$ cat src/rtl/axis_exp_adc_responder_pkg.sv
// Constants shared with the host-side ADC controller: device modes, register
// frame framing and the frame-tracking states of the responder.
package exp_adc_pkg;

   typedef enum logic {
      MODE_CONV = 1'b0,
      MODE_REG  = 1'b1
   } adc_mode_t;

   localparam logic [23:0] EXIT_WORD      = {1'b1, 15'h0014, 8'h01};
   localparam logic [2:0]  REG_HEADER     = 3'b101;
   localparam int          REG_FRAME_BITS = 24;

   typedef enum logic [1:0] {
      ST_DISARMED = 2'd0,
      ST_IDLE     = 2'd1,
      ST_CONV     = 2'd2,
      ST_REG      = 2'd3
   } frame_state_t;

endpackage

$ cat src/rtl/axis_exp_adc_responder_if.sv
// AXI Stream channel. Handshake: a beat transfers on the rising aclk edge where
// tvalid and tready are both high; the master holds tdata stable while tvalid is high.
interface axis_exp_adc_responder_if #(
   parameter int DATA_W = 32
);
   logic [DATA_W-1:0] tdata;
   logic              tvalid;
   logic              tready;

   modport master (output tdata, output tvalid, input tready);
   modport slave  (input tdata, input tvalid, output tready);
endinterface

$ cat src/rtl/axis_exp_adc_responder_spi_pin_sync.sv
// Two-flop synchroniser for one SPI pin, with single-cycle rise/fall pulses
// derived from the synchronised level.
module spi_pin_sync (
   input  logic aclk,
   input  logic areset,
   input  logic pin,
   output logic level,
   output logic rise,
   output logic fall
);
   logic meta;
   logic sync;
   logic prev;

   // Clearing to 0 means a pin held low through reset shows no falling edge.
   always_ff @(posedge aclk) begin
      if (areset) begin
         meta <= 1'b0;
         sync <= 1'b0;
         prev <= 1'b0;
      end else begin
         meta <= pin;
         sync <= meta;
         prev <= sync;
      end
   end

   assign level = sync;
   assign rise  = sync & ~prev;
   assign fall  = ~sync & prev;
endmodule

$ cat src/rtl/axis_exp_adc_responder.sv
// Device end of the experiment ADC SPI link: shifts buffered conversion samples
// out on NUM_SDO lanes and captures 24-bit register writes onto an AXI Stream.
module axis_exp_adc_responder
   import exp_adc_pkg::*;
#(
   parameter int NUM_SDO    = 4,
   parameter int DATA_WIDTH = 32
) (
   input  logic                 aclk,
   input  logic                 areset,
   input  logic                 spi_csn,
   input  logic                 spi_sck,
   input  logic                 spi_sdi,
   output logic [NUM_SDO-1:0]   spi_sdo,
   axis_exp_adc_responder_if.slave  s_axis,
   axis_exp_adc_responder_if.master m_axis,
   output logic                 reg_mode,
   output logic                 underrun,
   output logic                 frame_err,
   output frame_state_t         dbg_state
);
   logic csn_lvl, csn_rise, csn_fall;
   logic sck_rise, sck_fall, sdi_lvl;
   logic unused_sck_lvl, unused_sdi_rise, unused_sdi_fall;

   spi_pin_sync u_sync_csn (
      .aclk(aclk), .areset(areset), .pin(spi_csn),
      .level(csn_lvl), .rise(csn_rise), .fall(csn_fall)
   );
   spi_pin_sync u_sync_sck (
      .aclk(aclk), .areset(areset), .pin(spi_sck),
      .level(unused_sck_lvl), .rise(sck_rise), .fall(sck_fall)
   );
   spi_pin_sync u_sync_sdi (
      .aclk(aclk), .areset(areset), .pin(spi_sdi),
      .level(sdi_lvl), .rise(unused_sdi_rise), .fall(unused_sdi_fall)
   );

   frame_state_t          state, state_next;
   adc_mode_t             mode;
   logic                  out_en;
   logic [DATA_WIDTH-1:0] buf_data, tx_sh, last_sample;
   logic                  buf_full;
   logic [23:0]           rx_sh, rx_next;
   logic [4:0]            bit_cnt, cnt_next;
   logic [31:0]           m_data;
   logic                  m_valid;
   logic                  frame_start, in_frame, conv_active, frame_close, m_empty;

   always_ff @(posedge aclk) begin
      if (areset) state <= ST_DISARMED;
      else        state <= state_next;
   end

   // DISARMED waits for CSn high so a frame running at reset release is skipped.
   always_comb begin
      state_next = state;
      case (state)
         ST_DISARMED: if (csn_lvl) state_next = ST_IDLE;
         ST_IDLE:     if (csn_fall) state_next = (mode == MODE_REG) ? ST_REG : ST_CONV;
         ST_CONV,
         ST_REG:      if (csn_rise) state_next = ST_IDLE;
         default:     state_next = ST_DISARMED;
      endcase
   end

   always_comb begin
      frame_start = 1'b0;
      in_frame    = 1'b0;
      conv_active = 1'b0;
      case (state)
         ST_IDLE: frame_start = csn_fall;
         ST_CONV: begin
            in_frame    = 1'b1;
            conv_active = 1'b1;
         end
         ST_REG:  in_frame = 1'b1;
         default: ;
      endcase
      spi_sdo = (conv_active && !csn_lvl) ? tx_sh[DATA_WIDTH-1 -: NUM_SDO] : '0;
   end

   assign frame_close = in_frame & csn_rise;
   assign m_empty     = ~m_valid | m_axis.tready;

   // A rising SCK in the closing cycle still lands before the frame is judged.
   always_comb begin
      rx_next  = rx_sh;
      cnt_next = bit_cnt;
      if (in_frame && sck_rise) begin
         rx_next = {rx_sh[22:0], sdi_lvl};
         if (bit_cnt != 5'd31) cnt_next = bit_cnt + 5'd1;
      end
   end

   always_ff @(posedge aclk) begin
      if (areset) begin
         mode        <= MODE_CONV;
         out_en      <= 1'b0;
         buf_data    <= '0;
         buf_full    <= 1'b0;
         tx_sh       <= '0;
         last_sample <= '0;
         rx_sh       <= '0;
         bit_cnt     <= '0;
         m_data      <= '0;
         m_valid     <= 1'b0;
         underrun    <= 1'b0;
         frame_err   <= 1'b0;
      end else begin
         out_en    <= 1'b1;
         underrun  <= 1'b0;
         frame_err <= 1'b0;

         if (s_axis.tvalid && s_axis.tready) begin
            buf_data <= s_axis.tdata;
            buf_full <= 1'b1;
         end
         if (m_axis.tvalid && m_axis.tready) m_valid <= 1'b0;

         if (frame_start) begin
            rx_sh   <= '0;
            bit_cnt <= '0;
            if (mode == MODE_CONV) begin
               if (buf_full) begin
                  tx_sh       <= buf_data;
                  last_sample <= buf_data;
                  buf_full    <= 1'b0;
               end else begin
                  tx_sh    <= last_sample;
                  underrun <= 1'b1;
               end
            end
         end else begin
            rx_sh   <= rx_next;
            bit_cnt <= cnt_next;
            if (conv_active && sck_fall && !csn_rise) tx_sh <= tx_sh << NUM_SDO;
         end

         if (frame_close) begin
            if (cnt_next == 5'(REG_FRAME_BITS)) begin
               if (m_empty) begin
                  m_data  <= {8'h00, rx_next};
                  m_valid <= 1'b1;
               end else begin
                  frame_err <= 1'b1;
               end
               if (rx_next[23:21] == REG_HEADER)
                  mode <= MODE_REG;
               else if (mode == MODE_REG && rx_next == EXIT_WORD)
                  mode <= MODE_CONV;
            end else if (cnt_next != 5'd0 && mode == MODE_REG) begin
               frame_err <= 1'b1;
            end
         end
      end
   end

   assign s_axis.tready = out_en & ~buf_full;
   assign m_axis.tdata  = m_data;
   assign m_axis.tvalid = m_valid;
   assign reg_mode      = (mode == MODE_REG);
   assign dbg_state     = state;
endmodule

$ cat src/flat_wrapper.sv
// flat-port wrapper written by rule: the top's interface ports become plain ports
module axis_exp_adc_responder_flat import exp_adc_pkg::*;
#(
   parameter int NUM_SDO    = 4,
   parameter int DATA_WIDTH = 32
)
  (aclk, areset, spi_csn, spi_sck, spi_sdi, spi_sdo, reg_mode, underrun, frame_err, dbg_state, s_axis_tdata, s_axis_tvalid, s_axis_tready, m_axis_tdata, m_axis_tvalid, m_axis_tready);
  axis_exp_adc_responder_if #(.DATA_W(32)) s_axis_i ();
  axis_exp_adc_responder_if #(.DATA_W(32)) m_axis_i ();
  input  logic aclk;
  input  logic areset;
  input  logic spi_csn;
  input  logic spi_sck;
  input  logic spi_sdi;
  output logic [NUM_SDO-1:0] spi_sdo;
  output logic reg_mode;
  output logic underrun;
  output logic frame_err;
  output frame_state_t dbg_state;
  input wire logic [$bits(s_axis_i.tdata)-1:0] s_axis_tdata;
  input wire logic [$bits(s_axis_i.tvalid)-1:0] s_axis_tvalid;
  output wire logic [$bits(s_axis_i.tready)-1:0] s_axis_tready;
  output wire logic [$bits(m_axis_i.tdata)-1:0] m_axis_tdata;
  output wire logic [$bits(m_axis_i.tvalid)-1:0] m_axis_tvalid;
  input wire logic [$bits(m_axis_i.tready)-1:0] m_axis_tready;
  assign s_axis_i.tdata = s_axis_tdata;
  assign s_axis_i.tvalid = s_axis_tvalid;
  assign s_axis_tready = s_axis_i.tready;
  assign m_axis_tdata = m_axis_i.tdata;
  assign m_axis_tvalid = m_axis_i.tvalid;
  assign m_axis_i.tready = m_axis_tready;
  axis_exp_adc_responder #(.NUM_SDO(NUM_SDO), .DATA_WIDTH(DATA_WIDTH)) u_core (.aclk(aclk), .areset(areset), .spi_csn(spi_csn), .spi_sck(spi_sck), .spi_sdi(spi_sdi), .spi_sdo(spi_sdo), .s_axis(s_axis_i), .m_axis(m_axis_i), .reg_mode(reg_mode), .underrun(underrun), .frame_err(frame_err), .dbg_state(dbg_state));
endmodule
$ cat config.mk
export PLATFORM = asap7
export DESIGN_NAME = axis_exp_adc_responder_flat
export DESIGN_NICKNAME = d
export VERILOG_FILES = /design/src/rtl/axis_exp_adc_responder_pkg.sv /design/src/rtl/axis_exp_adc_responder_if.sv /design/src/rtl/axis_exp_adc_responder_spi_pin_sync.sv /design/src/rtl/axis_exp_adc_responder.sv /design/src/flat_wrapper.sv
export SDC_FILE = /design/constraint.sdc
export NUM_CORES = 1
export LEC_CHECK = 0
export ABC_AREA = 1
export BUFFER_PORTS_ARGS = -buffer_cell BUFx2_ASAP7_75t_R
export CORE_MARGIN = 1
export CORE_UTILIZATION = 45
export CORNER = WC
export CTS_BUF_LIST = BUFx8_ASAP7_75t_R BUFx16f_ASAP7_75t_R
export DETAILED_ROUTE_END_ITERATION = 10
export PLACE_DENSITY = 0.62
export SETUP_SLACK_MARGIN = 15.0
export SKIP_LAST_GASP = 1
export SYNTH_ARGS = -nofsm -noshare
export SYNTH_HDL_FRONTEND = slang
export SYNTH_SLANG_ARGS = --single-unit
$ cat constraint.sdc
# times in ps, capacitances in fF
create_clock -name aclk -period 1110 [get_ports aclk]
set_clock_uncertainty 5 [all_clocks]
set_input_delay 166.5 -clock aclk [delete_from_list [all_inputs] [get_ports aclk]]
set_output_delay 166.5 -clock aclk [all_outputs]
set_load 10 [all_outputs]
$ cat asap7_excerpts/config.mk
# Some lines of asap7/config.mk
# A value set with ?= is a default, which the design's own settings replace.
export DONT_USE_CELLS          = *x1p*_ASAP7* *xp*_ASAP7*
export DONT_USE_CELLS          += SDF* ICG*
export IO_PLACER_H             ?= M4
export IO_PLACER_V             ?= M5
export MIN_ROUTING_LAYER       ?= M2
export MIN_CLK_ROUTING_LAYER   ?= M4
export MAX_ROUTING_LAYER       ?= M7
$ cat asap7_excerpts/tech.lef
# Some lines of asap7/lef/asap7_tech_1x_201209.lef
LAYER M2
  TYPE ROUTING ;
  DIRECTION HORIZONTAL ;
  WIDTH 0.018 ;
  PITCH 0.045 0.036 ;
END M2
LAYER M3
  TYPE ROUTING ;
  DIRECTION VERTICAL ;
  PITCH 0.036 ;
  WIDTH 0.018 ;
END M3
LAYER M4
  TYPE ROUTING ;
  DIRECTION HORIZONTAL ;
  PITCH 0.048 ;
  WIDTH 0.024 ;
END M4
LAYER M5
  TYPE ROUTING ;
  DIRECTION VERTICAL ;
  PITCH 0.048 ;
  WIDTH 0.024 ;
END M5
LAYER M6
  TYPE ROUTING ;
  DIRECTION HORIZONTAL ;
  PITCH 0.064 ;
  WIDTH 0.032 ;
END M6
LAYER M7
  TYPE ROUTING ;
  DIRECTION VERTICAL ;
  PITCH 0.064 ;
  WIDTH 0.032 ;
  TYPE ROUTING ;
  DIRECTION VERTICAL ;
END M7
# Some lines of asap7/lef/asap7sc7p5t_28_R_1x_220121a.lef
SITE asap7sc7p5t
  CLASS CORE ;
  SIZE 0.054 BY 0.270 ;
END asap7sc7p5t
$ cat asap7_excerpts/setRC.tcl
# Some lines of asap7/setRC.tcl
# Resistance in kohm and capacitance in fF, per um of wire. Final timing uses extracted values instead.
set_layer_rc -layer M2 -resistance 4.62311E-02 -capacitance 1.84542E-01
set_layer_rc -layer M3 -resistance 3.63251E-02 -capacitance 1.53955E-01
set_layer_rc -layer M4 -resistance 2.03083E-02 -capacitance 1.89434E-01
set_layer_rc -layer M5 -resistance 1.93005E-02 -capacitance 1.71593E-01
set_layer_rc -layer M6 -resistance 1.18619E-02 -capacitance 1.76146E-01
set_layer_rc -layer M7 -resistance 1.25311E-02 -capacitance 1.47030E-01
set_wire_rc -signal -resistance 3.23151E-02 -capacitance 1.73323E-01
set_wire_rc -clock -resistance 5.13971E-02 -capacitance 1.44549E-01
$ cat asap7_excerpts/cells.lib
/* An excerpt, not the whole library; the values are those that the flow read. Cells: for some kinds
   of gate, the type with the most total area after synthesis of run 1. Some cells of the worst
   setup path after synthesis of run 1 are included. Some of that path's arcs have their delay
   table, with only the index points near the path's slews and loads. The other tables are samples,
   cut to their first index points. Units and nominal conditions, the same in each file, are given
   once. Other cells, attributes and tables are omitted. */
/* asap7/lib/NLDM/asap7sc7p5t_AO_RVT_SS_nldm_211120.lib.gz */
library (asap7sc7p5t_AO_RVT_SS_nldm_211120) {
  delay_model : table_lookup;
  capacitive_load_unit (1,ff);
  leakage_power_unit : "1pW";
  time_unit : "1ps";
  voltage_unit : "1V";
  nom_temperature : 100;
  nom_voltage : 0.63;
  operating_conditions (PVT_0P63V_100C) {
    process : 1;
    temperature : 100;
    voltage : 0.63;
  }
  power_lut_template (power_template_7x7_x1) {
    variable_1 : input_transition_time;
    variable_2 : total_output_net_capacitance;
  }
  cell (AOI21x1_ASAP7_75t_R) {
    area : 0.11664;
    leakage_power () {
      value : 1808.77;
    }
    pin (Y) {
      direction : output;
      function : "(!A1 * !B) + (!A2 * !B)";
      internal_power () {
        related_pin : "B";
        when : "(!A1 * !A2)";
        rise_power (power_template_7x7_x1) {
          index_1 ("5, 10, 20");
          index_2 ("0.36, 0.72");
          values ( \
            "0.200652, 0.203109", \
            "0.197194, 0.198497", \
            "0.193203, 0.194486" \
          );
        }
      }
    }
    pin (A1) {
      direction : input;
      capacitance : 1.02945;
    }
    pin (A2) {
      direction : input;
      capacitance : 0.885352;
    }
    pin (B) {
      direction : input;
      capacitance : 1.06635;
    }
  }
}
/* asap7/lib/NLDM/asap7sc7p5t_INVBUF_RVT_SS_nldm_220122.lib.gz */
library (asap7sc7p5t_INVBUF_RVT_SS_nldm_211120) {
  lu_table_template (delay_template_7x7_x1) {
    variable_1 : input_net_transition;
    variable_2 : total_output_net_capacitance;
  }
  cell (BUFx2_ASAP7_75t_R) {
    area : 0.0729;
    pin (Y) {
      direction : output;
      function : "A";
      timing () {
        related_pin : "A";
        timing_sense : positive_unate;
        timing_type : combinational;
        cell_rise (delay_template_7x7_x1) {
          index_1 ("40, 80, 160");
          index_2 ("11.52, 23.04, 46.08");
          values ( \
            "70.2806, 107.291, 181.112", \
            "80.8792, 117.768, 191.583", \
            "95.437, 132.318, 205.994" \
          );
        }
      }
    }
    pin (A) {
      direction : input;
      capacitance : 0.5065;
    }
  }
  cell (INVx1_ASAP7_75t_R) {
    area : 0.04374;
    pin (Y) {
      direction : output;
      function : "!A";
      timing () {
        related_pin : "A";
        timing_sense : negative_unate;
        timing_type : combinational;
        cell_rise (delay_template_7x7_x1) {
          index_1 ("20, 40, 80, 160");
          index_2 ("5.76, 11.52");
          values ( \
            "47.7034, 84.4857", \
            "55.3468, 92.0173", \
            "70.5385, 107.323", \
            "96.2208, 137.845" \
          );
        }
      }
    }
    pin (A) {
      direction : input;
      capacitance : 0.578766;
    }
  }
}
/* asap7/lib/NLDM/asap7sc7p5t_OA_RVT_SS_nldm_211120.lib.gz */
library (asap7sc7p5t_OA_RVT_SS_nldm_211120) {
  cell (OA21x2_ASAP7_75t_R) {
    area : 0.10206;
    leakage_power () {
      value : 2495.68;
    }
    pin (Y) {
      direction : output;
      function : "(A1 * B) + (A2 * B)";
    }
    pin (A1) {
      direction : input;
      capacitance : 0.513005;
    }
    pin (A2) {
      direction : input;
      capacitance : 0.542924;
    }
    pin (B) {
      direction : input;
      capacitance : 0.531608;
    }
  }
}
/* asap7/lib/NLDM/asap7sc7p5t_SEQ_RVT_SS_nldm_220123.lib */
library (asap7sc7p5t_SEQ_RVT_SS_nldm_220123) {
  lu_table_template (delay_template_7x7) {
    variable_1 : input_net_transition;
    variable_2 : total_output_net_capacitance;
  }
  power_lut_template (passive_power_template_7x1) {
    variable_1 : input_transition_time;
  }
  cell (DFFHQNx1_ASAP7_75t_R) {
    area : 0.2916;
    leakage_power () {
      value : 3148.24;
    }
    pin (QN) {
      direction : output;
      function : "IQN";
      timing () {
        related_pin : "CLK";
        timing_sense : non_unate;
        timing_type : rising_edge;
        cell_fall (delay_template_7x7) {
          index_1 ("5, 10, 20");
          index_2 ("1.44, 2.88, 5.76");
          values ( \
            "77.2515, 90.3294, 109.369", \
            "79.0601, 92.1511, 111.196", \
            "82.6789, 95.7604, 114.813" \
          );
        }
      }
    }
    pin (CLK) {
      direction : input;
      capacitance : 0.446638;
      internal_power () {
        when : "(!D * !QN)";
        fall_power (passive_power_template_7x1) {
          index_1 ("5, 10, 20");
          values ( \
            "0.451302, 0.449199, 0.445102" \
          );
        }
      }
    }
    pin (D) {
      direction : input;
      capacitance : 0.524726;
    }
    ff (IQN,IQNN) {
      clocked_on : "CLK";
      next_state : "!D";
    }
  }
}
/* asap7/lib/NLDM/asap7sc7p5t_SIMPLE_RVT_SS_nldm_211120.lib.gz */
library (asap7sc7p5t_SIMPLE_RVT_SS_nldm_211120) {
  lu_table_template (delay_template_7x7_x1) {
    variable_1 : input_net_transition;
    variable_2 : total_output_net_capacitance;
  }
  cell (AND2x2_ASAP7_75t_R) {
    area : 0.08748;
    leakage_power () {
      value : 2258.46;
    }
    pin (Y) {
      direction : output;
      function : "(A * B)";
    }
    pin (A) {
      direction : input;
      capacitance : 0.447496;
    }
    pin (B) {
      direction : input;
      capacitance : 0.490388;
    }
  }
  cell (AND4x1_ASAP7_75t_R) {
    area : 0.10206;
    pin (Y) {
      direction : output;
      function : "(A * B * C * D)";
      timing () {
        related_pin : "A";
        timing_sense : positive_unate;
        timing_type : combinational;
        cell_rise (delay_template_7x7_x1) {
          index_1 ("80, 160");
          index_2 ("5.76, 11.52");
          values ( \
            "95.6346, 132.991", \
            "110.187, 148.354" \
          );
        }
      }
    }
    pin (A) {
      direction : input;
      capacitance : 0.553061;
    }
    pin (B) {
      direction : input;
      capacitance : 0.510941;
    }
    pin (C) {
      direction : input;
      capacitance : 0.507309;
    }
    pin (D) {
      direction : input;
      capacitance : 0.526481;
    }
  }
}
# [Use of the excerpt's cells after synthesis of run 1]
[synth_cells_by_type] lib_cell="DFFHQNx1" count=165 area_um2=48.114
[synth_cells_by_type] lib_cell="AOI21x1" count=126 area_um2=14.697
[synth_cells_by_type] lib_cell="OA21x2" count=79 area_um2=8.063
[synth_cells_by_type] lib_cell="AND2x2" count=53 area_um2=4.636
[synth_cells_by_type] lib_cell="BUFx2" count=63 area_um2=4.593
[synth_cells_by_type] lib_cell="INVx1" count=82 area_um2=3.587
[synth_cells_by_type] lib_cell="AND4x1" count=4 area_um2=0.408
[synth_cells_by_type] lib_cell="other types (22)" count=306 area_um2=31.464
[synth_cells_by_type] lib_cell="total" count=878 area_um2=115.561

# [Slew, load and delay along the worst setup path after synthesis of run 1]
# No wires, ideal clock.
[synth_path_start] kind="register to output" launch_clk_at_ps=0.0
[synth_arcs] lib_cell="DFFHQNx1" arc="CLK->QN" edge_in_out="rise->fall" input_transition_ps=0.0 fanout=2 load_cap_fF=1.70 arc_delay_ps=77.8 t_out_ps=77.8
[synth_arcs] lib_cell="INVx1" arc="A->Y" edge_in_out="fall->rise" input_transition_ps=42.7 fanout=9 load_cap_fF=7.98 arc_delay_ps=70.5 t_out_ps=148.3
[synth_arcs] lib_cell="BUFx2" arc="A->Y" edge_in_out="rise->rise" input_transition_ps=118.1 fanout=10 load_cap_fF=16.12 arc_delay_ps=102.5 t_out_ps=250.9
[synth_arcs] lib_cell="AND4x1" arc="A->Y" edge_in_out="rise->rise" input_transition_ps=120.2 fanout=1 load_cap_fF=10.00 arc_delay_ps=130.8 t_out_ps=381.6
[synth_capture] arrival_time_ps=381.6 required_ps=938.5 path_slack_ps=556.9

==> results of run 1 <==
-- per-stage QoR --
stage	utilization [%]	std cells	hold slack (ps)	setup slack (ps)
floorplan	-	885	66.7	557
global placement	47.1	1017	68.3	186
detailed placement	47.1	1017	68.4	178
CTS	49.7	1047	68.4	173
global route	49.7	1047	70.4	130
finish	49.7	1047	67.3	177
-- kinds of logic (layout without fill, tap and decap cells) --
family	after synthesis	after routing
compound gates	357	357
simple gates	200	200
flops	165	165
buf+inv	155	199
other cells	1	8
-- power by group --
| part | switching [mW] | internal, mW |
|---|---|---|
| registers | 0.00289 | 0.143 |
| clock network | 0.0569 | 0.0923 |
| logic | 0.0129 | 0.0112 |
-- placed cells by master (no fill, tap or decap), types with 23 or more instances in the layout --
cell type / synthesis / routed
NOR2x1: 31 / 31
AOI21x1: 126 / 126
NAND2x2: 23 / 23
AO21x1: 102 / 102
OAI21x1: 39 / 39
AND2x2: 53 / 53
NAND2x1: 43 / 43
INVx1: 82 / 83
DFFHQNx1: 165 / 164
BUFx2: 63 / 80
OA21x2: 79 / 79
-- sequential cells by signal, indices dropped and copies added, names as in the netlist --
register                 count
u_core.out_en                1
u_core.u_sync_sdi.level      1
u_core.u_sync_sck.prev       1
u_core.buf_full              1
u_core.u_sync_csn.meta       1
u_core.buf_data             32
u_core.u_sync_sdi.meta       1
u_core.m_axis.tdata         24
u_core.u_sync_csn.level      1
u_core.u_sync_sck.level      1
u_core.m_axis.tvalid         1
u_core.tx_sh                32
u_core.last_sample          32
u_core.reg_mode              1
u_core.rx_sh                24
u_core.u_sync_sck.meta       1
u_core.bit_cnt               5
u_core.u_sync_csn.prev       1
u_core.dbg_state             2
u_core.frame_err             1
u_core.underrun              1
-- cell type report --
class,count,area share [%]
Clock buffer,19,4.70
Clock inverter,11,0.541
Inverter,86,3.06
Multi-Input combinational cell,557,45.8
Sequential cell,165,38.0
Tap cell,118,2.72
Tie cell,8,0.276
Timing Repair Buffer,83,4.86
-- worst paths after layout --
| kind | from | end | slack (ps) | cells past startpoint |
|---|---|---|---|---|
| hold reg to reg | u_core.u_sync_csn.meta$_SDFF_PP0_ | u_core.u_sync_csn.level$_SDFF_PP0_ | 67 | 1 |
| setup / recovery | u_core.dbg_state[1]$_SDFFE_PP0P_ | u_core.tx_sh[13]$_SDFFE_PP0P_ | 177 | 8 |
| hold / removal | u_core.u_sync_csn.meta$_SDFF_PP0_ | u_core.u_sync_csn.level$_SDFF_PP0_ | 67 | 1 |
| setup reg to reg | u_core.dbg_state[1]$_SDFFE_PP0P_ | u_core.tx_sh[13]$_SDFFE_PP0P_ | 177 | 8 |
-- critical path, cell delays in order (launching register included) --
cell and delay (ps):
DFFHQNx1 160, NAND2x1 30, OR3x1 86, NOR2x2 106, INVx2 107, NAND2x2 142, INVx2 156, AO21x1 68
AOI21x1 21
-- layer usage --
layer,track usage (%),share of wire (%),vias up
M1,-,-,2956
M2,18.3,43,3860
M3,15.6,49,203
M4,2.04,5.0,58
M5,2.33,2.9,0
M6,0,0,0
M7,0,0,-
==> impl_metrics.env, run 1 <==
export IMPL_status="finished, final reports clean"
export IMPL_synth_comb_area_leader="compound AO/OA/AOI/OAI gates"
export IMPL_syn_inst=878
export IMPL_finalMaxSlewViolations=0
export IMPL_clk_latency_ps=116
export IMPL_wl_per_cell_um=1.92
export IMPL_m3WireLength_um=987
export IMPL_worstSetupPathType="reg -> reg"
export IMPL_cts_tree="done"
export IMPL_post_cts_setup_buffers=0
export IMPL_via_per_inst=6.76
export IMPL_placementRows=59
export IMPL_min_path_type="reg -> reg"
export IMPL_m2_length_um=861
export IMPL_ys_top_cells_by_area="DFFHQNx1 (42%), AOI21x1 (13%), AO21x1 (7.7%)"
export IMPL_multi_input_area_sq_um=58.0
export IMPL_coreArea_sq_um=255
export IMPL_crit_path_end_kind="flop"
export IMPL_synthSimpleGateAreaFrac_pct=17.3
export IMPL_cap_violations=0
export IMPL_yosys_area_share_xor_xnor_pct=0
export IMPL_rsz0062_at_grt="no"
export IMPL_design_area_sq_um=127
export IMPL_drtAntennaViolNets=0
export IMPL_cts_resized_gates=0
export IMPL_synth_area_sq_um=116
export IMPL_globalplace_congestion=0.548
export IMPL_via_count=7077
export IMPL_synth_compound_area_share_pct=33.0
export IMPL_hold_viol=0
export IMPL_critical_path_required_ps=1188
export IMPL_placed_area_sq_um=120
export IMPL_die_x_um=18.0
export IMPL_synth_fa_ha_area_share_pct=0
export IMPL_post_route_period_util_pct=84.1
export IMPL_fill_cells=1328
export IMPL_wl_m4_um=101
export IMPL_holdBufCountCts=0
export IMPL_grt_pass1_wl_mm=3.33
export IMPL_synth_most_common_cell="DFFHQNx1"
export IMPL_first_iter_violations=118
export IMPL_arrival_ps=1011
export IMPL_numPortBuffers=73
export IMPL_fin_total_pwr_uw=321
export IMPL_dieArea_sq_um=325
export IMPL_drt_first_pass_iters=4
export IMPL_fin_nets=957
export IMPL_drc=0
export IMPL_grt_total_usage_pct=7.83
export IMPL_synth_seq_cells=165
export IMPL_max_freq_mhz=1070
export IMPL_grt_ovfl_total=0
export IMPL_cts_root_buf="BUFx8"
export IMPL_first_global_vias=6963
export IMPL_finalWirelength_mm=2.01
export IMPL_ys_seq_area_share_pct=41.6
export IMPL_yosys_area_top_type="DFFHQNx1"
export IMPL_power_density_mw_per_mm2=2540
export IMPL_ys_warn_count=1
export IMPL_tns_ps=0
export IMPL_slew_headroom_pct=20.9
export IMPL_cp_start_kind="flop"
export IMPL_ys_types=29
export IMPL_syn_area_per_cell_sq_um=0.132
export IMPL_clkSinkCount=165
export IMPL_worstMarginPinSlew_ps=253
export IMPL_cts_buffers=17
export IMPL_path_max_fanout=34
export IMPL_synth_top_area_share_pct=41.6
export IMPL_setup_viol=0
export IMPL_synth_commonest_cells="DFFHQNx1 (165), AOI21x1 (126), AO21x1 (102)"
export IMPL_ff_latch_area_sq_um=48.1
export IMPL_async_flop_share_pct=0
export IMPL_grt_max_degree=64
export IMPL_fin_crit_ps=933
export IMPL_fp_dieH_um=18.0
export IMPL_clock_path_buffers=2
export IMPL_synthFlopType="DFFHQNx1"
export IMPL_p_leak_nw=1650
export IMPL_peakVddDrop_mv=1.24
export IMPL_ios=82
export IMPL_antennaDiodeCount=0
export IMPL_start_util_pct=45.4
export IMPL_htreeDepth=4
export IMPL_clk_pin_slew_ps=19
export IMPL_hpwl_mm=1.36
export IMPL_synthToLayoutAreaGrowth_pct=9.58
export IMPL_drive_gt1_share_pct=32.4
Note: power is estimated with default switching activity, not from simulation.
==> run 2: changes to the inputs <==
--- a/config.mk
+++ b/config.mk
@@ -12,7 +12,7 @@
 export CORNER = WC
 export CTS_BUF_LIST = BUFx8_ASAP7_75t_R BUFx16f_ASAP7_75t_R
 export DETAILED_ROUTE_END_ITERATION = 10
-export PLACE_DENSITY = 0.62
+export PLACE_DENSITY = 0.64
 export SETUP_SLACK_MARGIN = 15.0
 export SKIP_LAST_GASP = 1
 export SYNTH_ARGS = -nofsm -noshare
==> constraint.sdc (replaced) <==
# times in ps, capacitances in fF
create_clock -name aclk -period 810 [get_ports aclk]
set_clock_uncertainty 5 [all_clocks]
set_input_delay 121.5 -clock aclk [delete_from_list [all_inputs] [get_ports aclk]]
set_output_delay 121.5 -clock aclk [all_outputs]
set_load 10 [all_outputs]
==> run 2 against run 1 <==
Net effect: sequential cell count is the same; clock power up 42%; cell count is 0.57% higher; global-route usage is 0.30 points lower; routed wire length down 2.4%; die area did not move; register-to-register slack worse by 76 ps; count of clock-buffer cells in the layout increased by 2; first-iteration DRC count is 36% lower; combinational power is 36% higher; critical endpoint unchanged; largest cell class unchanged.
==> impl_metrics.env, run 2 (synthesis results as in run 1) <==
export IMPL_status="finished, final reports clean"
export IMPL_numPortBuffers=73
export IMPL_worstSetupPathType="reg -> reg"
export IMPL_hold_path_end="u_core.u_sync_sdi.meta$_SDFF_PP0_"
export IMPL_via_count=7130
export IMPL_via_per_inst=6.77
export IMPL_tns_ps=0
export IMPL_max_freq_mhz=1410
export IMPL_fill_cells=1305
export IMPL_finalWirelength_mm=1.96
export IMPL_peakVddDrop_mv=1.74
export IMPL_wl_per_cell_um=1.86
export IMPL_grt_ovfl_total=0
export IMPL_hp_start="spi_sdi"
export IMPL_post_route_period_util_pct=87.6
export IMPL_drtAntennaViolNets=0
export IMPL_power_density_mw_per_mm2=3500
export IMPL_r2r_end="u_core.tx_sh[13]$_SDFFE_PP0P_"
export IMPL_cp_slowest_stage_delay_ps=117
export IMPL_dieArea_sq_um=325
export IMPL_cts_buffers=17
export IMPL_layout_commonest_cell="DFFHQNx1"
export IMPL_slew_headroom_pct=18.7
export IMPL_placed_area_sq_um=120
export IMPL_design_area_sq_um=128
export IMPL_coreArea_sq_um=255
export IMPL_crit_path_frequent_cell="INVx2"
export IMPL_cp_start_kind="flop"
export IMPL_path_cells="BUFx2 -> NAND2x1 -> OR3x1 -> NOR2x2 -> INVx2 -> NAND2x2 -> INVx2 -> AO21x1 -> AOI21x1"
export IMPL_drc=0
export IMPL_post_cts_setup_buffers=0
export IMPL_setup_viol=0
export IMPL_rsz0062_at_grt="no"
export IMPL_clk_latency_ps=113
export IMPL_grt_total_usage_pct=7.53
export IMPL_path_max_fanout=32
export IMPL_worstMarginPinSlew_ps=260
export IMPL_reg2reg_slack_ps=101
export IMPL_first_iter_violations=76
export IMPL_critical_path_depth=9
export IMPL_fin_crit_ps=709
export IMPL_placementRows=59
export IMPL_hold_viol=0
export IMPL_clkSinkCount=165
export IMPL_hpwl_mm=1.35
export IMPL_cts_resized_gates=0
export IMPL_finalMaxSlewViolations=0
export IMPL_die_x_um=18.0
export IMPL_top_regs="u_core.buf_data (32), u_core.last_sample (32), u_core.tx_sh (32)"
export IMPL_crit_buf_inv=3
export IMPL_antennaDiodeCount=0
export IMPL_p_leak_nw=1670
export IMPL_fin_nets=962
export IMPL_holdWs_ps=37.2
export IMPL_first_global_vias=6837
export IMPL_clk_pin_slew_ps=19
export IMPL_min_path_type="in -> reg"
export IMPL_holdBufCountCts=0
export IMPL_cpLargestDelayFamily="buffers and inverters"
export IMPL_critical_path_required_ps=890
export IMPL_drive_gt1_share_pct=33.0
export IMPL_rr_worst_depth=9
export IMPL_globalplace_congestion=0.545
export IMPL_cts_tree="done"
export IMPL_post_place_ws_ps=106
export IMPL_cap_violations=0
export IMPL_hold_path_depth=2
export IMPL_fin_total_pwr_uw=447
export IMPL_crit_path_end_kind="flop"
export IMPL_setup_slack_ps=101
export IMPL_fp_dieH_um=18.0
export IMPL_arrival_ps=790
export IMPL_ios=82
export IMPL_slowest_stage="INVx2"
export IMPL_htreeDepth=4
export IMPL_clock_path_buffers=2
export IMPL_cts_root_buf="BUFx8"
export IMPL_grt_pass1_wl_mm=3.22
export IMPL_synthToLayoutAreaGrowth_pct=10.5
export IMPL_final_cell_mix="DFFHQNx1 (164), AOI21x1 (126), AO21x1 (102)"
export IMPL_start_util_pct=45.4
export IMPL_r2r_start="u_core.dbg_state[1]$_SDFFE_PP0P_"
export IMPL_drt_first_pass_iters=4
export IMPL_grt_max_degree=55
run 2: cell types whose count changed in the layout (fill, tap and decap cells not counted), sizes merged:
cell and change:
CKINVDC +1, INV -2, BUF +7
run 2: power breakdown:
group,total [mW],leakage (nW),internal (mW),switching [mW]
combinational,0.0341,1090,0.0153,0.0176
clock,0.212,147,0.131,0.0810
sequential,0.201,425,0.196,0.00386
total,0.447,1670,0.343,0.103
run 2: cell type report:
cell class | count | area, sq um | share of cell area [%]
Multi-Input combinational cell | 557 | 58.0 | 45.5
Sequential cell | 165 | 48.1 | 37.7
Tie cell | 8 | 0.350 | 0.274
Timing Repair Buffer | 88 | 6.59 | 5.16
Inverter | 86 | 3.88 | 3.04
Clock inverter | 10 | 1.06 | 0.834
Tap cell | 118 | 3.44 | 2.70
Clock buffer | 21 | 6.15 | 4.82
run 2: metal layers:
layer	track usage [%]	routed length [um]	share of wire (%)
M4	2.29	131	6.7
M3	15.2	958	49
M2	17.5	823	42
M6	0	0	0
M7	0	0	0
M5	1.76	46	2.3
run 2: worst max path at each step:
| stage | start | slack, ps | to |
|---|---|---|---|
| 2_1_floorplan | u_core.dbg_state[0]$_SDFFE_PP0P_ | 288 | u_core.tx_sh[14]$_SDFFE_PP0P_ |
| 3_3_place_gp | u_core.dbg_state[1]$_SDFFE_PP0P_ | 115 | u_core.tx_sh[13]$_SDFFE_PP0P_ |
| 3_5_place_dp | u_core.dbg_state[1]$_SDFFE_PP0P_ | 106 | u_core.tx_sh[13]$_SDFFE_PP0P_ |
| 4_1_cts | u_core.dbg_state[1]$_SDFFE_PP0P_ | 101 | u_core.tx_sh[13]$_SDFFE_PP0P_ |
| 5_1_grt | u_core.dbg_state[1]$_SDFFE_PP0P_ | 70 | u_core.tx_sh[14]$_SDFFE_PP0P_ |
| 6_report | u_core.dbg_state[1]$_SDFFE_PP0P_ | 101 | u_core.tx_sh[13]$_SDFFE_PP0P_ |
run 2: metrics by stage:
| step | utilization, % | cells |
|---|---|---|
| CTS | 50.1 | 1053 |
| global placement | 47.3 | 1022 |
| floorplan | - | 885 |
| finish | 50.1 | 1053 |
| detailed placement | 47.3 | 1022 |
| global route | 50.1 | 1053 |
==> run 3: changes to the inputs <==
--- a/config.mk
+++ b/config.mk
@@ -5,7 +5,6 @@
 export SDC_FILE = /design/constraint.sdc
 export NUM_CORES = 1
 export LEC_CHECK = 0
-export ABC_AREA = 1
 export BUFFER_PORTS_ARGS = -buffer_cell BUFx2_ASAP7_75t_R
 export CORE_MARGIN = 1
 export CORE_UTILIZATION = 45
==> constraint.sdc (replaced) <==
# times in ps, capacitances in fF
create_clock -name aclk -period 600 [get_ports aclk]
set_clock_uncertainty 5 [all_clocks]
set_input_delay 90 -clock aclk [delete_from_list [all_inputs] [get_ports aclk]]
set_output_delay 90 -clock aclk [all_outputs]
set_load 10 [all_outputs]
==> run 3 against run 2 <==
Net effect: largest power group unchanged; register-to-register slack worse by 19 ps; combinational power is 15% higher; sequential share of layout area is 2.1 points higher; critical endpoint is now s_axis_tready.
==> impl_metrics.env, run 3 <==
export IMPL_peakVddDrop_mv=2.91
export IMPL_drc=0
export IMPL_placementRows=58
export IMPL_tns_ps=0
export IMPL_synth_seq_cells=165
export IMPL_globalplace_congestion=0.539
export IMPL_cts_tree="done"
export IMPL_drt_first_pass_iters=4
export IMPL_htreeDepth=4
export IMPL_slowest_stage="DFFHQNx2"
export IMPL_rsz0062_at_grt="no"
export IMPL_holdWs_ps=20.6
export IMPL_setup_slack_ps=69.4
export IMPL_synthToLayoutAreaGrowth_pct=6.23
export IMPL_fp_dieH_um=17.9
export IMPL_layout_commonest_cell="DFFHQNx1"
export IMPL_wl_per_cell_um=2.02
export IMPL_finalWirelength_mm=1.94
export IMPL_hpwl_mm=1.28
export IMPL_synthFlopType="DFFHQNx1"
export IMPL_final_cell_mix="DFFHQNx1 (164), OA211x2 (105), NAND2x1 (100)"
export IMPL_arrival_ps=436
export IMPL_via_count=6728
export IMPL_clk_latency_ps=114
export IMPL_coreArea_sq_um=248
export IMPL_max_freq_mhz=1880
export IMPL_fill_cells=1224
export IMPL_cts_root_buf="BUFx8"
export IMPL_slew_headroom_pct=28.7
export IMPL_ys_top_cells_by_area="DFFHQNx1 (42%), OA211x2 (11%), BUFx2 (8.5%)"
export IMPL_post_place_ws_ps=90.3
export IMPL_antennaDiodeCount=0
export IMPL_design_area_sq_um=121
export IMPL_cts_buffers=17
export IMPL_synth_most_common_cell="DFFHQNx1"
export IMPL_synth_top_area_share_pct=42.3
export IMPL_die_x_um=17.9
export IMPL_fin_crit_ps=531
export IMPL_yosys_area_top_type="DFFHQNx1"
export IMPL_ys_types=29
export IMPL_power_density_mw_per_mm2=4940
export IMPL_ys_seq_area_share_pct=42.3
export IMPL_clock_path_buffers=2
export IMPL_via_per_inst=7.03
export IMPL_critical_path_required_ps=505
export IMPL_cap_violations=0
export IMPL_dieArea_sq_um=320
export IMPL_crit_buf_inv=2
export IMPL_post_route_period_util_pct=88.4
export IMPL_start_util_pct=45.9
export IMPL_fin_nets=867
export IMPL_grt_max_degree=55
export IMPL_worstMarginPinSlew_ps=228
export IMPL_cp_start_kind="flop"
export IMPL_grt_ovfl_total=0
export IMPL_synth_area_sq_um=114
export IMPL_p_leak_nw=1610
export IMPL_cts_resized_gates=0
export IMPL_placed_area_sq_um=113
export IMPL_first_iter_violations=188
export IMPL_syn_area_per_cell_sq_um=0.133
export IMPL_drive_gt1_share_pct=40.8
export IMPL_ios=82
export IMPL_reg2reg_slack_ps=82
export IMPL_min_path_type="in -> reg"
export IMPL_finalMaxSlewViolations=0
export IMPL_clk_pin_slew_ps=22
export IMPL_syn_inst=858
export IMPL_post_cts_setup_buffers=0
export IMPL_synth_commonest_cells="DFFHQNx1 (165), BUFx2 (133), OA211x2 (105)"
export IMPL_grt_total_usage_pct=7.55
export IMPL_path_max_fanout=20
export IMPL_cpLargestDelayFamily="flip-flops"
export IMPL_status="finished, final reports clean"
export IMPL_async_flop_share_pct=0
export IMPL_crit_path_end_kind="output port"
export IMPL_holdBufCountCts=3
export IMPL_setup_viol=0
export IMPL_drtAntennaViolNets=0
export IMPL_numPortBuffers=73
export IMPL_grt_pass1_wl_mm=3.16
export IMPL_cp_slowest_stage_delay_ps=145
export IMPL_top_regs="u_core.buf_data (32), u_core.last_sample (32), u_core.tx_sh (32)"
export IMPL_hold_viol=0
export IMPL_clkSinkCount=165
export IMPL_path_cells="INVx2 -> NOR2x1 -> BUFx2"
export IMPL_first_global_vias=6454
export IMPL_ys_warn_count=1
export IMPL_worstSetupPathType="reg -> out"
## run 3: cell count changes in the layout (fill, tap and decap cells not counted), sizes merged, moves of 5 or more
cell and change:
OR3 +5, AND2 +7, OA21 -51, AND3 +14, OAI21 -38, INV -34
NAND2 +34, AOI211 +29, NAND3 -5, AOI21 -93, OA211 +104, AO21 -76
## run 3: per-stage QoR
step	std cells	total power, mW	util (%)
detailed placement	922	0.315	45.5
CTS	957	0.600	48.8
finish	957	0.597	48.8
global route	957	0.611	48.8
floorplan	865	0.314	-
global placement	922	0.315	45.5
## run 3: worst paths after layout
kind / from / endpoint / cells after the start
max: u_core.buf_full$_SDFF_PP0_ / s_axis_tready / 3
min: s_axis_tdata[0] / u_core.buf_data[0]$_SDFFE_PP0P_ / 2
max reg2reg: u_core.dbg_state[1]$_SDFFE_PP0P_ / u_core.m_axis.tdata[5]$_SDFFE_PP0P_ / 6
min reg2reg: u_core.u_sync_csn.meta$_SDFF_PP0_ / u_core.u_sync_csn.level$_SDFF_PP0_ / 1
## run 3: metal layers
metal	wire (um)	track usage [%]	vias to the layer above	share of wire, %
M7	0	0	-	0
M6	0	0	0	0
M5	63	2.27	0	3.3
M4	98	2.14	66	5.1
M3	900	13.9	218	47
M2	873	18.8	3682	45
M1	-	-	2762	-
## run 3: cell type report
| class | count | area [sq um] | area share (%) |
|---|---|---|---|
| Tap cell | 116 | 3.38 | 2.80 |
| Clock inverter | 14 | 2.41 | 1.99 |
| Inverter | 52 | 2.32 | 1.92 |
| Multi-Input combinational cell | 492 | 51.7 | 42.8 |
| Timing Repair Buffer | 92 | 6.94 | 5.74 |
| Tie cell | 8 | 0.350 | 0.290 |
| Clock buffer | 18 | 5.63 | 4.66 |
| Sequential cell | 165 | 48.1 | 39.8 |
## run 3: kinds of logic after synthesis
logic type	after synthesis	share of synthesized area, %
DFF	165	42.3
buffers and inverters	200	12.2
other	1	0.0384
AOI/OAI and AO/OA	235	25.2
and+or+nand+nor	257	20.2
## run 3: power breakdown
group          internal [mW]  switching [mW]  leakage [nW]
Combinational         0.0164          0.0217          1040
Clock                  0.169           0.120           147
Sequential             0.264         0.00411           424
